This design was run with modified .lib files in place of the original ASAP7 PDK's. Gate delays, capacitances and power were changed (see the excerpt below), so these are not the results of the original ASAP7. The PDK's .lef, .gds and wire RC files are unchanged.

`config.mk`:
```
export PLATFORM = asap7
export DESIGN_NAME = regfile_scoreboard
export DESIGN_NICKNAME = d
export VERILOG_FILES = /design/src/rtl/regfile_scoreboard.sv
export SDC_FILE = /design/constraint.sdc
export NUM_CORES = 2
export LEC_CHECK = 0
export ABC_AREA = 1
export BUFFER_PORTS_ARGS = -buffer_cell BUFx2_ASAP7_75t_R
export CAP_MARGIN = 20
export CORE_MARGIN = 1
export CORE_UTILIZATION = 64
export CORNER = TC
export DETAILED_ROUTE_END_ITERATION = 16
export PLACE_DENSITY = 0.85
export SETUP_SLACK_MARGIN = 5.0
export SLEW_MARGIN = 25
export SYNTH_ARGS = -nofsm -noshare
export SYNTH_HDL_FRONTEND = slang
export SYNTH_SLANG_ARGS = --single-unit
export TC_NLDM_LIB_FILES = /design/modified/asap7sc7p5t_AO_RVT_TT_nldm_211120.lib /design/modified/asap7sc7p5t_INVBUF_RVT_TT_nldm_220122.lib /design/modified/asap7sc7p5t_OA_RVT_TT_nldm_211120.lib /design/modified/asap7sc7p5t_SIMPLE_RVT_TT_nldm_211120.lib /design/modified/asap7sc7p5t_SEQ_RVT_TT_nldm_220123.lib
```
`constraint.sdc`:
```
# times in ps, capacitances in fF
create_clock -name clk -period 6130 [get_ports clk]
set_input_delay 613 -clock clk [delete_from_list [all_inputs] [get_ports clk]]
set_output_delay 613 -clock clk [all_outputs]
set_load 2 [all_outputs]
```
`src/rtl/regfile_scoreboard.sv`:
```
// Integer register file with NUM_RD combinational read ports, one write port and a busy scoreboard.
// Define REGFILE_BYPASS_EN to forward same-cycle writeback data onto the read ports.
module regfile_scoreboard #(
  parameter int XLEN   = 32,
  parameter int DEPTH  = 32,
  parameter int NUM_RD = 2,
  parameter int AW     = 5
) (
  input  logic                   clk,
  input  logic                   reset,
  input  logic [NUM_RD*AW-1:0]   rd_addr_i,
  output logic [NUM_RD*XLEN-1:0] rd_data_o,
  output logic [NUM_RD-1:0]      rd_busy_o,
  input  logic                   wr_en_i,
  input  logic [AW-1:0]          wr_addr_i,
  input  logic [XLEN-1:0]        wr_data_i,
  input  logic                   iss_en_i,
  input  logic [AW-1:0]          iss_rd_i,
  output logic [AW:0]            busy_cnt_o
);

  logic [XLEN-1:0] regs_q [DEPTH];
  logic [DEPTH-1:0] busy_q, busy_d;
  logic [AW:0]      busy_cnt_q, busy_cnt_d;
  logic             wr_ok_s, iss_ok_s;
  logic [AW-1:0]    ra_s;

  // Register 0 and out-of-range addresses are never writable, issuable or busy.
  function automatic logic addr_ok(input logic [AW-1:0] a);
    return (a != {AW{1'b0}}) && (32'(a) < 32'(DEPTH));
  endfunction

  function automatic logic [AW:0] popcount(input logic [DEPTH-1:0] v);
    logic [AW:0] cnt;
    cnt = {(AW+1){1'b0}};
    for (int k = 0; k < DEPTH; k++) begin
      cnt = cnt + {{AW{1'b0}}, v[k]};
    end
    return cnt;
  endfunction

  assign wr_ok_s    = wr_en_i && addr_ok(wr_addr_i);
  assign iss_ok_s   = iss_en_i && addr_ok(iss_rd_i);
  assign busy_cnt_o = busy_cnt_q;

  // Scoreboard next state: writeback clears first, issue sets afterwards so the newer producer wins.
  always_comb begin
    busy_d = busy_q;
    if (wr_ok_s) begin
      busy_d[wr_addr_i] = 1'b0;
    end else begin
      busy_d = busy_d;
    end
    if (iss_ok_s) begin
      busy_d[iss_rd_i] = 1'b1;
    end else begin
      busy_d = busy_d;
    end
    busy_cnt_d = popcount(busy_d);
  end

  // Combinational read ports, optionally forwarding the writeback in flight.
  always_comb begin
    rd_data_o = {(NUM_RD*XLEN){1'b0}};
    rd_busy_o = {NUM_RD{1'b0}};
    ra_s      = {AW{1'b0}};
    for (int i = 0; i < NUM_RD; i++) begin
      ra_s = rd_addr_i[i*AW +: AW];
      if (addr_ok(ra_s)) begin
`ifdef REGFILE_BYPASS_EN
        if (wr_ok_s && (wr_addr_i == ra_s)) begin
          rd_data_o[i*XLEN +: XLEN] = wr_data_i;
          rd_busy_o[i]              = iss_ok_s && (iss_rd_i == ra_s);
        end else begin
          rd_data_o[i*XLEN +: XLEN] = regs_q[ra_s];
          rd_busy_o[i]              = busy_q[ra_s];
        end
`else
        rd_data_o[i*XLEN +: XLEN] = regs_q[ra_s];
        rd_busy_o[i]              = busy_q[ra_s];
`endif
      end else begin
        rd_data_o[i*XLEN +: XLEN] = {XLEN{1'b0}};
        rd_busy_o[i]              = 1'b0;
      end
    end
  end

  // Architectural state and scoreboard; reset wipes everything immediately.
  always_ff @(posedge clk or posedge reset) begin
    if (reset) begin
      for (int k = 0; k < DEPTH; k++) begin
        regs_q[k] <= {XLEN{1'b0}};
      end
      busy_q     <= {DEPTH{1'b0}};
      busy_cnt_q <= {(AW+1){1'b0}};
    end else begin
      busy_q     <= busy_d;
      busy_cnt_q <= busy_cnt_d;
      if (wr_ok_s) begin
        regs_q[wr_addr_i] <= wr_data_i;
      end
    end
  end

endmodule
```
`asap7_excerpts/config.mk`:
```
# From asap7/config.mk (excerpt)
# The design's config.mk overrides what is set with ?=.
export DONT_USE_CELLS          = *x1p*_ASAP7* *xp*_ASAP7*
export DONT_USE_CELLS          += SDF* ICG*
export PLACE_DENSITY ?= 0.60
export MIN_ROUTING_LAYER       ?= M2
export MIN_CLK_ROUTING_LAYER   ?= M4
export MAX_ROUTING_LAYER       ?= M7
```
`asap7_excerpts/tech.lef`:
```
# From asap7/lef/asap7_tech_1x_201209.lef (excerpt)
LAYER M1
  TYPE ROUTING ;
  DIRECTION VERTICAL ;
  PITCH 0.036 ;
  WIDTH 0.018 ;
END M1
LAYER M2
  TYPE ROUTING ;
  DIRECTION HORIZONTAL ;
  WIDTH 0.018 ;
  PITCH 0.045 0.036 ;
END M2
LAYER M3
  TYPE ROUTING ;
  DIRECTION VERTICAL ;
  PITCH 0.036 ;
  WIDTH 0.018 ;
END M3
LAYER M4
  TYPE ROUTING ;
  DIRECTION HORIZONTAL ;
  PITCH 0.048 ;
  WIDTH 0.024 ;
END M4
LAYER M5
  TYPE ROUTING ;
  DIRECTION VERTICAL ;
  PITCH 0.048 ;
  WIDTH 0.024 ;
END M5
LAYER M6
  TYPE ROUTING ;
  DIRECTION HORIZONTAL ;
  PITCH 0.064 ;
  WIDTH 0.032 ;
END M6
LAYER M7
  TYPE ROUTING ;
  DIRECTION VERTICAL ;
  PITCH 0.064 ;
  WIDTH 0.032 ;
  TYPE ROUTING ;
  DIRECTION VERTICAL ;
END M7
# From asap7/lef/asap7sc7p5t_28_R_1x_220121a.lef (excerpt)
SITE asap7sc7p5t
  CLASS CORE ;
  SIZE 0.054 BY 0.270 ;
END asap7sc7p5t
```
`asap7_excerpts/setRC.tcl`:
```
# From asap7/setRC.tcl (excerpt)
# kohm/um and fF/um, for estimates until the routed wires are extracted.
set_layer_rc -layer M2 -resistance 4.62311E-02 -capacitance 1.84542E-01
set_layer_rc -layer M3 -resistance 3.63251E-02 -capacitance 1.53955E-01
set_layer_rc -layer M4 -resistance 2.03083E-02 -capacitance 1.89434E-01
set_layer_rc -layer M5 -resistance 1.93005E-02 -capacitance 1.71593E-01
set_layer_rc -layer M6 -resistance 1.18619E-02 -capacitance 1.76146E-01
set_layer_rc -layer M7 -resistance 1.25311E-02 -capacitance 1.47030E-01
set_wire_rc -signal -resistance 3.23151E-02 -capacitance 1.73323E-01
set_wire_rc -clock -resistance 5.13971E-02 -capacitance 1.44549E-01
```
`asap7_excerpts/modified/cells.lib`:
```
/* modified .lib: these are not the original PDK's values */
/* An excerpt, not the whole library; the values are the modified ones that the flow read. Cells:
   for some kinds of gate, the type with the most total area after synthesis. Some cells of the
   worst setup path after layout are included. Delay tables are given for some arcs of that path,
   cut to the rows and columns near its slews and loads. The other tables are samples, cut to their
   first index points. All files have the units and conditions of the first. Other cells, attributes
   and tables are omitted. */
/* /design/modified/asap7sc7p5t_AO_RVT_TT_nldm_211120.lib (modified) */
library (asap7sc7p5t_AO_RVT_TT_nldm_211120) {
  delay_model : table_lookup;
  capacitive_load_unit (1,ff);
  leakage_power_unit : "1pW";
  time_unit : "1ps";
  voltage_unit : "1V";
  input_threshold_pct_fall : 50;
  input_threshold_pct_rise : 50;
  nom_voltage : 0.7;
  output_threshold_pct_fall : 50;
  output_threshold_pct_rise : 50;
  slew_lower_threshold_pct_fall : 10;
  slew_lower_threshold_pct_rise : 10;
  slew_upper_threshold_pct_fall : 90;
  slew_upper_threshold_pct_rise : 90;
  lu_table_template (delay_template_7x7_x1) {
    variable_1 : input_net_transition;
    variable_2 : total_output_net_capacitance;
  }
  power_lut_template (power_template_7x7_x1) {
    variable_1 : input_transition_time;
    variable_2 : total_output_net_capacitance;
  }
  cell (AO21x1_ASAP7_75t_R) {
    area : 0.08748;
    leakage_power () {
      value : 71.5865;
    }
    pin (Y) {
      direction : output;
      function : "(A1 * A2) + (B)";
      internal_power () {
        related_pin : "B";
        when : "(!A1 * !A2)";
        rise_power (power_template_7x7_x1) {
          index_1 ("5, 10, 20");
          index_2 ("0.72, 1.44");
          values ( \
            "0.128361, 0.13351", \
            "0.123078, 0.127936", \
            "0.117902, 0.121996" \
          );
        }
      }
    }
    pin (A1) {
      direction : input;
      capacitance : 0.622748;
    }
    pin (A2) {
      direction : input;
      capacitance : 0.638422;
    }
    pin (B) {
      direction : input;
      capacitance : 0.639225;
    }
  }
  cell (AOI21x1_ASAP7_75t_R) {
    area : 0.11664;
    pin (Y) {
      direction : output;
      function : "(!A1 * !B) + (!A2 * !B)";
      timing () {
        related_pin : "A2";
        timing_sense : negative_unate;
        timing_type : combinational;
        cell_fall (delay_template_7x7_x1) {
          index_1 ("10, 20, 40");
          index_2 ("1.44, 2.88, 5.76");
          values ( \
            "9.24554, 12.688, 19.5059", \
            "11.09, 14.6917, 21.5305", \
            "13.9269, 18.1211, 25.5104" \
          );
        }
      }
    }
    pin (A1) {
      direction : input;
      capacitance : 1.24602;
    }
    pin (A2) {
      direction : input;
      capacitance : 1.07888;
    }
    pin (B) {
      direction : input;
      capacitance : 1.27049;
    }
  }
}
/* /design/modified/asap7sc7p5t_INVBUF_RVT_TT_nldm_220122.lib (modified) */
library (asap7sc7p5t_INVBUF_RVT_TT_nldm_211120) {
  lu_table_template (delay_template_7x7_x1) {
    variable_1 : input_net_transition;
    variable_2 : total_output_net_capacitance;
  }
  cell (BUFx24_ASAP7_75t_R) {
    area : 0.4374;
    pin (Y) {
      direction : output;
      function : "A";
      timing () {
        related_pin : "A";
        timing_sense : positive_unate;
        timing_type : combinational;
        cell_fall (delay_template_7x7_x1) {
          index_1 ("10, 20, 40, 80");
          index_2 ("46.08, 92.16");
          values ( \
            "33.6099, 42.2697", \
            "37.1021, 45.8106", \
            "44.2006, 52.9203", \
            "55.6038, 64.4317" \
          );
        }
      }
    }
    pin (A) {
      direction : input;
      capacitance : 2.63229;
    }
  }
  cell (BUFx2_ASAP7_75t_R) {
    area : 0.0729;
    leakage_power () {
      value : 62.756;
    }
    pin (Y) {
      direction : output;
      function : "A";
      timing () {
        related_pin : "A";
        timing_sense : positive_unate;
        timing_type : combinational;
        cell_rise (delay_template_7x7_x1) {
          index_1 ("5, 10, 20");
          index_2 ("5.76, 11.52, 23.04, 46.08");
          values ( \
            "25.7453, 36.9744, 59.1437, 103.379", \
            "27.5295, 38.6917, 60.8367, 105.077", \
            "30.589, 41.7487, 63.9394, 108.18" \
          );
        }
      }
    }
    pin (A) {
      direction : input;
      capacitance : 0.598392;
    }
  }
  cell (BUFx3_ASAP7_75t_R) {
    area : 0.08748;
    pin (Y) {
      direction : output;
      function : "A";
      timing () {
        related_pin : "A";
        timing_sense : positive_unate;
        timing_type : combinational;
        cell_rise (delay_template_7x7_x1) {
          index_1 ("40, 80, 160, 320");
          index_2 ("11.52, 23.04, 46.08");
          values ( \
            "39.0212, 53.9113, 83.3959", \
            "46.0388, 60.9567, 90.5091", \
            "55.5681, 70.4347, 100.091", \
            "68.1364, 82.9015, 112.384" \
          );
        }
      }
    }
    pin (A) {
      direction : input;
      capacitance : 0.705141;
    }
  }
  cell (INVx1_ASAP7_75t_R) {
    area : 0.04374;
    leakage_power () {
      value : 23.533;
    }
    pin (Y) {
      direction : output;
      function : "!A";
      timing () {
        related_pin : "A";
        timing_sense : negative_unate;
        timing_type : combinational;
        cell_rise (delay_template_7x7_x1) {
          index_1 ("5, 10");
          index_2 ("0.72, 1.44");
          values ( \
            "8.56487, 12.2032", \
            "10.7872, 14.4037" \
          );
        }
      }
    }
    pin (A) {
      direction : input;
      capacitance : 0.843102;
    }
  }
}
/* /design/modified/asap7sc7p5t_OA_RVT_TT_nldm_211120.lib (modified) */
library (asap7sc7p5t_OA_RVT_TT_nldm_211120) {
  lu_table_template (delay_template_7x7_x1) {
    variable_1 : input_net_transition;
    variable_2 : total_output_net_capacitance;
  }
  cell (OA21x2_ASAP7_75t_R) {
    area : 0.10206;
    leakage_power () {
      value : 87.1328;
    }
    pin (Y) {
      direction : output;
      function : "(A1 * B) + (A2 * B)";
      timing () {
        related_pin : "A1";
        timing_sense : positive_unate;
        timing_type : combinational;
        cell_fall (delay_template_7x7_x1) {
          index_1 ("5, 10, 20");
          index_2 ("1.44, 2.88, 5.76");
          values ( \
            "37.936, 43.4795, 52.5996", \
            "39.9357, 45.4638, 54.5976", \
            "43.9482, 49.4698, 58.6091" \
          );
        }
      }
    }
    pin (A1) {
      direction : input;
      capacitance : 0.660074;
    }
    pin (A2) {
      direction : input;
      capacitance : 0.69602;
    }
    pin (B) {
      direction : input;
      capacitance : 0.681458;
    }
  }
}
/* /design/modified/asap7sc7p5t_SIMPLE_RVT_TT_nldm_211120.lib (modified) */
library (asap7sc7p5t_SIMPLE_RVT_TT_nldm_211120) {
  lu_table_template (delay_template_7x7_x1) {
    variable_1 : input_net_transition;
    variable_2 : total_output_net_capacitance;
  }
  power_lut_template (power_template_7x7_x1) {
    variable_1 : input_transition_time;
    variable_2 : total_output_net_capacitance;
  }
  cell (AND3x1_ASAP7_75t_R) {
    area : 0.08748;
    leakage_power () {
      value : 59.4484;
    }
    pin (Y) {
      direction : output;
      function : "(A * B * C)";
      timing () {
        related_pin : "A";
        timing_sense : positive_unate;
        timing_type : combinational;
        cell_rise (delay_template_7x7_x1) {
          index_1 ("5, 10, 20");
          index_2 ("0.72, 1.44");
          values ( \
            "17.9606, 21.0622", \
            "19.0232, 22.1635", \
            "21.3734, 24.4235" \
          );
        }
      }
    }
    pin (A) {
      direction : input;
      capacitance : 0.672321;
    }
    pin (B) {
      direction : input;
      capacitance : 0.630437;
    }
    pin (C) {
      direction : input;
      capacitance : 0.629611;
    }
  }
  cell (FAx1_ASAP7_75t_R) {
    area : 0.20412;
    leakage_power () {
      value : 148.532;
    }
    pin (CON) {
      direction : output;
      function : "(!A * !B) + (!A * !CI) + (!B * !CI)";
      timing () {
        related_pin : "A";
        timing_sense : negative_unate;
        timing_type : combinational;
        cell_rise (delay_template_7x7_x1) {
          index_1 ("5, 10");
          index_2 ("0.72, 1.44");
          values ( \
            "20.9836, 27.1391", \
            "22.7315, 28.9457" \
          );
        }
      }
    }
    pin (SN) {
      direction : output;
      function : "(A * B * !CI) + (A * !B * CI) + (!A * B * CI) + (!A * !B * !CI)";
    }
    pin (A) {
      direction : input;
      capacitance : 2.59428;
    }
    pin (B) {
      direction : input;
      capacitance : 2.83533;
    }
    pin (CI) {
      direction : input;
      capacitance : 2.12213;
    }
  }
  cell (NAND2x1_ASAP7_75t_R) {
    area : 0.08748;
    leakage_power () {
      value : 53.8289;
    }
    pin (Y) {
      direction : output;
      function : "(!A) + (!B)";
      timing () {
        related_pin : "A";
        timing_sense : negative_unate;
        timing_type : combinational;
        cell_rise (delay_template_7x7_x1) {
          index_1 ("5, 10, 20");
          index_2 ("0.72, 1.44, 2.88");
          values ( \
            "9.02808, 11.6069, 16.6368", \
            "10.5205, 13.184, 18.1971", \
            "13.7031, 16.3164, 21.3916" \
          );
        }
      }
    }
    pin (A) {
      direction : input;
      capacitance : 1.22783;
    }
    pin (B) {
      direction : input;
      capacitance : 1.22801;
    }
  }
  cell (NOR2x1_ASAP7_75t_R) {
    area : 0.08748;
    leakage_power () {
      value : 32.8251;
    }
    pin (Y) {
      direction : output;
      function : "(!A * !B)";
      internal_power () {
        related_pin : "B";
        rise_power (power_template_7x7_x1) {
          index_1 ("5, 10, 20");
          index_2 ("0.72, 1.44, 2.88");
          values ( \
            "0.273697, 0.279061, 0.282916", \
            "0.26502, 0.273274, 0.275563", \
            "0.259062, 0.26346, 0.268346" \
          );
        }
      }
    }
    pin (A) {
      direction : input;
      capacitance : 1.2517;
    }
    pin (B) {
      direction : input;
      capacitance : 1.27147;
    }
  }
  cell (NOR2x2_ASAP7_75t_R) {
    area : 0.1458;
    pin (Y) {
      direction : output;
      function : "(!A * !B)";
      timing () {
        related_pin : "B";
        timing_sense : negative_unate;
        timing_type : combinational;
        cell_fall (delay_template_7x7_x1) {
          index_1 ("40, 80, 160");
          index_2 ("46.08, 92.16");
          values ( \
            "96.3488, 174.14", \
            "111.734, 189.204", \
            "141.551, 219.418" \
          );
        }
      }
    }
    pin (A) {
      direction : input;
      capacitance : 2.41349;
    }
    pin (B) {
      direction : input;
      capacitance : 2.56354;
    }
  }
  cell (OR3x1_ASAP7_75t_R) {
    area : 0.08748;
    leakage_power () {
      value : 40.5025;
    }
    pin (Y) {
      direction : output;
      function : "(A) + (B) + (C)";
      timing () {
        related_pin : "A";
        timing_sense : positive_unate;
        timing_type : combinational;
        cell_rise (delay_template_7x7_x1) {
          index_1 ("5, 10, 20");
          index_2 ("0.72, 1.44");
          values ( \
            "15.4335, 18.9834", \
            "17.3773, 20.9205", \
            "20.7123, 24.2641" \
          );
        }
      }
    }
    pin (A) {
      direction : input;
      capacitance : 0.692066;
    }
    pin (B) {
      direction : input;
      capacitance : 0.647083;
    }
    pin (C) {
      direction : input;
      capacitance : 0.647417;
    }
  }
  cell (TIEHIx1_ASAP7_75t_R) {
    area : 0.04374;
    leakage_power () {
      value : 0.68393;
    }
    pin (H) {
      direction : output;
      function : "1";
    }
  }
  cell (XNOR2x2_ASAP7_75t_R) {
    area : 0.16038;
    leakage_power () {
      value : 120.634;
    }
    pin (Y) {
      direction : output;
      function : "(A * B) + (!A * !B)";
      timing () {
        related_pin : "A";
        timing_sense : positive_unate;
        timing_type : combinational;
        when : "B";
        cell_rise (delay_template_7x7_x1) {
          index_1 ("5, 10");
          index_2 ("1.44, 2.88");
          values ( \
            "30.8349, 36.0387", \
            "32.4606, 37.6638" \
          );
        }
      }
    }
    pin (A) {
      direction : input;
      capacitance : 1.23527;
    }
    pin (B) {
      direction : input;
      capacitance : 1.19424;
    }
  }
}
/* /design/modified/asap7sc7p5t_SEQ_RVT_TT_nldm_220123.lib (modified) */
library (asap7sc7p5t_SEQ_RVT_TT_nldm_220123) {
  lu_table_template (delay_template_7x7) {
    variable_1 : input_net_transition;
    variable_2 : total_output_net_capacitance;
  }
  power_lut_template (passive_power_template_7x1) {
    variable_1 : input_transition_time;
  }
  cell (DFFASRHQNx1_ASAP7_75t_R) {
    area : 0.37908;
    leakage_power () {
      value : 118.308;
    }
    pin (QN) {
      direction : output;
      function : "IQN";
      timing () {
        related_pin : "CLK";
        timing_sense : non_unate;
        timing_type : rising_edge;
        cell_rise (delay_template_7x7) {
          index_1 ("5, 10");
          index_2 ("0.72, 1.44, 2.88");
          values ( \
            "51.7989, 57.0373, 65.6516", \
            "53.5408, 58.7776, 67.3977" \
          );
        }
      }
    }
    pin (CLK) {
      direction : input;
      capacitance : 0.685091;
      internal_power () {
        when : "(!D * !RESETN * !SETN * !QN)";
        rise_power (passive_power_template_7x1) {
          index_1 ("5, 10");
          values ( \
            "0.285705, 0.282596" \
          );
        }
      }
    }
    pin (D) {
      direction : input;
      capacitance : 0.831285;
    }
    pin (RESETN) {
      direction : input;
      capacitance : 1.09489;
    }
    pin (SETN) {
      direction : input;
      capacitance : 1.59759;
    }
    ff (IQN,IQNN) {
      clear : "!SETN";
      clocked_on : "CLK";
      next_state : "!D";
      preset : "!RESETN";
    }
  }
}
```
Results with the modified .lib:
# Word level (Yosys, flattened, before mapping)
# Cells that the tools add are included.
# W data, S select, Z words.
# op_classes
bitwise	6
magnitude_cmp	10
muxes	23
n_reduce_logical	9
n_addsub	31
# op_table
op	count
$bwmux W1024	1
$bmux W32 S5	2
$mux W32	9
$demux W32 S5	1
$add A6 B1 Y6	26
$and A32 B32 Y32	1
$not A32 Y32	1
$or A32 B32 Y32	1
$lt A5 B6 Y1 const B	4
$reduce_bool A5 Y1	4
$ge A6 B6 Y1 const B	3
$not A5 Y6	3
$bmux W1 S5	2
$demux W1 S5	2
$ge A5 B1 Y1 const B	2
$add A5 B1 Y6	1
$lt A6 B1 Y1 const B	1
$mux W1	6
$add A4 B1 Y5	1
$logic_and A1 B1 Y1	5
$add A3 B1 Y4	1
$add A2 B1 Y3	1
$add A1 B1 Y2	1
# word_totals
elab_cells	113
regBits	1062
in_bits	56
output_inout_bits	72

# Depth between registers and ports, before layout
# depth
depth_word	40
ltp_mapped	26

# Worst setup path before layout
# Ideal clock, no wire load.
# synth_timing
path_type	input port to flip-flop
start	input wr_addr_i[3]
end	register busy_cnt_q[2], in the netlist busy_cnt_o[2]
setup_time_ps	28.4
arrival_ps	1531.9
required_ps	6101.6
path_buffers	2
setup_slack_ps	4569.7
stages	22
path_cell_list	INVx1 AND3x1 BUFx3 AND2x4 INVx1 BUFx2 AO32x1 FAx1 FAx1 INVx1 FAx1 INVx1 FAx1 INVx1 FAx1 FAx1 INVx1 AND2x2 FAx1 INVx1 FAx1 INVx1
# synth_rtl
element	line	rtl
start, declared	15	input logic [AW-1:0] wr_addr_i,
$lt A5 B6 Y1 (not written as such) / $ge A5 B1 Y1 (equally long branches)	50	busy_d[wr_addr_i] = 1'b0;
$logic_and A1 B1 Y1 (not written as such)	50	
$mux W1 (not written as such)	50	
$demux W1 S5	50	
$not A32 Y32 (no line)	-	
$and A32 B32 Y32 (no line)	-	
$mux W32 (*)	49	if (wr_ok_s) begin
$or A32 B32 Y32 (no line)	-	
$mux W32 (*)	54	if (iss_ok_s) begin
via busy_d[21]	23	logic [DEPTH-1:0] busy_q, busy_d;
$add A6 B1 Y6 (*) (11 in series)	37	cnt = cnt + {{AW{1'b0}}, v[k]};
via busy_cnt_d[2]	24	logic [AW:0] busy_cnt_q, busy_cnt_d;
end signal, assigned	96	busy_cnt_q <= {(AW+1){1'b0}};
end signal, assigned	99	busy_cnt_q <= busy_cnt_d;
end, declared	24	
# Mark *: on every way through the listed nets, which the timed path passes. The rest lies on a longest branch.
# A chain may end at the register's enable or synchronous reset.

# Final worst setup path
# layout_timing
start	input rd_addr_i[1]
end	output rd_data_o[27]
# layout_via
elab_chain_len	5
# layout_lines
element	line	rtl
start, declared	11	input logic [NUM_RD*AW-1:0] rd_addr_i,
$not A5 Y6 (not written as such)	79	rd_data_o[i*XLEN +: XLEN] = regs_q[ra_s];
$bmux W32 S5	79	
$mux W32 (not written as such) (2 in series)	79	
$mux W32 (*)	69	if (addr_ok(ra_s)) begin
end, declared	12	output logic [NUM_RD*XLEN-1:0] rd_data_o,
# Mark *: on every way between the ends. The rest lies on a longest branch, timed or not. The select of a mux whose other input is x is not followed.

# The excerpt's cells in the synthesized netlist
# synth_cells_by_type
lib_cell	count	area_um2
DFFASRHQNx1	1029	390.073
AO21x1	1933	169.099
NOR2x1	546	47.764
AND3x1	526	46.014
BUFx2	562	40.970
AOI21x1	259	30.210
INVx1	591	25.850
NAND2x1	264	23.095
OA21x2	208	21.228
BUFx3	134	11.722
FAx1	24	4.899
NOR2x2	3	0.437
XNOR2x2	2	0.321
OR3x1	2	0.175
TIEHIx1	1	0.044
types not in the excerpt (29)	811	119.804
total	6895	931.706

# Cell delays on the worst setup path of the routed design
# Extracted parasitics: loads include the wires, and delays are computed at the effective capacitance, not at the whole load.
# layout_launch
path_type	input port to output port
port_arrival_ps	613.0
# layout_path_arcs
lib_cell	pins	edge_in_out	input_wire_delay_ps	input_transition_ps	fanout	load_cap_fF	cell_delay_ps
BUFx2	A to Y	rise to rise	0.1	0.2	10	22.72	43.7
BUFx3	A to Y	rise to rise	12.8	118.8	19	32.20	71.5
NOR2x2	B to Y	rise to fall	12.7	111.3	38	46.48	118.0
BUFx10	A to Y	fall to fall	3.7	200.2	2	4.10	61.4
BUFx24	A to Y	fall to fall	0.3	17.3	65	83.03	30.1
BUFx24	A to Y	fall to fall	18.0	74.2	55	68.37	46.1
AO221x1	A2 to Y	fall to fall	59.3	189.0	1	0.68	43.6
OA21x2	A1 to Y	fall to fall	0.0	12.9	1	1.82	42.5
OAI21x1	B to Y	fall to rise	0.2	22.3	1	1.28	19.5
AOI21x1	A2 to Y	rise to fall	0.1	36.0	1	2.41	15.9
BUFx2	A to Y	fall to fall	0.6	22.3	1	2.21	25.3
# layout_path_end
arrival_ps	1238.6
required_ps	5517.0
setup_slack_ps	4278.4

Results with the modified .lib:
==> results.md <==
- ANT nets after route: 0
- Cells along the critical path: BUFx2, BUFx3, NOR2x2, BUFx10, BUFx24, BUFx24, AO221x1, OA21x2, OAI21x1, AOI21x1, BUFx2
- Top layer in use: M7
- Share of cells above drive strength 1: 9.293%
- Crit-path max cell delay: 118 ps
- Area contributors post-synth: DFFASRHQNx1, AO21x1, NOR2x1, AND3x1, BUFx2
- Netlist cell types: 44
- Reg2reg setup slack: 5134 ps
- VDD IR max: 845.5 uV
- Avg Inst Size Synth: 0.1351 um^2
- Design area: 986.5 um^2
- GRT Residual Overflow: 0
- Sum of negative setup slack: 0 ps
- Vias in the first global route: 65.67k
- DR pass1 iterations: 5
- Core Rows: 141
- Worst-path clk slew: 20 ps
- Resize count post-CTS: 0
- Warning count from the yosys run: 1
- Reg2reg start: busy_q[25]
- Mapped Cells: 6895
- # IOs: 128
- Hold buffers post-CTS: 0
- DR vias: 77.64k
- Fmax: 0.5401 GHz
- WS Path Type: in2out
- Synth area leader: DFFASRHQNx1
- Via-to-Cell Ratio: 9.805
- Largest net degree at the start of global routing: 128
- CP max-delay cell: NOR2x2
- Worst Tran Pin Value: 275.5 ps
- Lkg Pwr: 302.9 nW
- Max_cap viols: 0
- CP Launch Type: input port
- Drt drc: 0
- TritonCTS clock tree: done
- Pwr per Cell Area: 769.1 nW/um^2
- Yosys top cell area share: 41.87%
- Die ar.: 1612 um^2
- First-pass GRT wire length: 43120 um
- Post-layout min period: 1852 ps
- Final Non-Filler Cells: 7918
- Core Region: 1451 um^2
- Htree depth: 2
- Clk sinks: 1029
- M2 wire length: 6839 um
- Worst-Skew Late Latency: 121 ps
- Unrepaired setup endpoints after global routing: no
- Postcts setup bufs: 0
- DP Cell Count: 7788
- Slew margin rel.: 13.90%
- WL/cell: 3.889 um
- Clock skew after layout: 7.651 ps
- Worst Hold Class: reg2reg
- Yosys reg bits: 1029
- Final clock period utilization by the worst path: 30.21%
- Synthesized cell area: 931.7 um^2
- Post-synth top flop: DFFASRHQNx1
- Post-detail-place hpwl: 17060 um
- Critical Path Fanout Max: 65
- Seq/Total Area, Yosys: 41.87%
- Status: completed
- Inserted Clock Buffers: 59
- Required time worst endpoint: 5517 ps
- Max Slew Vio Count: 0
- Placer congestion estimate: 0.6432
- Placed cell area: 952.3 um^2
- Final setup violation count: 0
- Die H: 40.15 um
- Clock Tree Root: BUFx8
- Number of port buffers: 127
- Longest Clk Path Bufs: 3
- Hold path startpoint: regs_q[448]
- M4 wire length: 7875 um
- WL M3: 14160 um
- Iteration-0 DRC Markers: 3246
- GR Util All Layers: 22.14%
- Synth-to-Final Area Change: 5.884%
- Critical path origin: rd_addr_i[1]
- Initial Util: 64.19%
- Worst endpoint data arrival time: 1239 ps
- Final wirelength: 30790 um
- Antenna Diode Count: 0
- Share of synthesized registers carrying an async set or reset: 100.0%
- Chip Width: 40.15 um
- Fin. Hold Viols: 0
- CP Capture Type: output pin
- Fin nets: 7596
## worst max-delay path, delay by kind of cell
family	cells	cell delay [ps]
buffers and inverters	6	278
AND/OR/NAND/NOR	1	118
AO/OA/AOI/OAI	4	121
## worst paths after layout
kind / end / cells after the start
setup / recovery: rd_data_o[27] / 11
hold / removal: regs_q[448] / 2
setup reg to reg: busy_cnt_o[2] / 18
hold reg to reg: regs_q[448] / 2
max in group asynchronous: regs_q[404] / 6
min in group asynchronous: regs_q[547] / 2
## registers in the layout (all words and copies together) (netlist names)
signal / flops
busy_cnt_o: 6
busy_q: 31
regs_q: 992
## per-layer routing
| layer | global-route usage, % | vias up |
|---|---|---|
| M1 | - | 24181 |
| M2 | 47.07 | 40220 |
| M3 | 43.29 | 11581 |
| M4 | 12.27 | 1549 |
| M5 | 7.385 | 98 |
| M6 | 0.07210 | 8 |
| M7 | 0.03769 | - |
## power by group
| group | total, mW | internal (mW) | switching, mW | leakage (nW) |
|---|---|---|---|---|
| logic | 0.304 | 0.129 | 0.175 | 211 |
| registers | 0.289 | 0.245 | 0.0436 | 73.1 |
| clock network | 0.166 | 0.0692 | 0.0965 | 19.0 |
## layout by cell type, fill, tap and decap left out, types with 4 or more instances in the layout
cell,netlist,layout
OA21x2,208,208
INVx3,1,14
AOI211x1,18,18
BUFx6f,30,26
AOI21x1,259,259
OAI21x1,62,62
DFFASRHQNx1,1029,1029
AOI22x1,101,101
AO22x1,49,49
AND3x1,526,526
INVx1,591,580
OA211x2,5,5
AO32x1,60,60
AO221x1,199,199
NAND2x2,4,4
BUFx3,134,107
AOI221x1,174,174
BUFx10,0,21
AO21x1,1933,1933
AND2x2,39,39
FAx1,24,24
BUFx8,0,7
AND2x4,8,8
BUFx24,0,21
NOR2x1,546,546
BUFx2,562,123
BUFx16f,0,59
INVx2,28,32
TIEHIx1,1,1029
NAND2x1,264,264
## cells by family after synthesis
logic type,Yosys count,synth area share [%]
compound gates,3071,34.86
simple gates,1400,13.31
buf+inv,1364,9.338
flops,1029,41.87
fa+ha+maj,25,0.5399
xor+xnor,5,0.08763
other cells,1,0.004695
## area by class of cell
cell class	instances	area (um^2)
clock inverters	16	1.779
inverters	622	28.45
fillers	7111	464.9
flip-flops and latches	1029	390.1
tie cells	1029	45.01
well taps	353	10.29
multi-input cells	4501	454.6
repair buffers	274	30.88
clock buffers	94	25.46
## synth_stat cells, types with 30 or more instances
library cell and instances:
AO221x1 199, OAI21x1 62, OA21x2 208, AO32x1 60, BUFx6f 30, AND2x2 39
AO21x1 1933, INVx1 591, AOI21x1 259, AOI221x1 174, DFFASRHQNx1 1029, AOI22x1 101
BUFx3 134, AO22x1 49, NOR2x1 546, NAND2x1 264, AND3x1 526, BUFx2 562
## through the flow
stage	setup slack, ps	utilization, %	total power [mW]	hold WS [ps]
floorplan	196.1	-	0.5731	72.46
global placement	4283	65.55	0.5851	74.64
detailed placement	4278	65.61	0.5893	74.83
CTS	4277	67.49	0.7497	74.43
global route	4278	67.97	0.7717	76.43
finish	4278	67.97	0.7587	74.95
No activity file was read; power rests on OpenSTA's default activity.
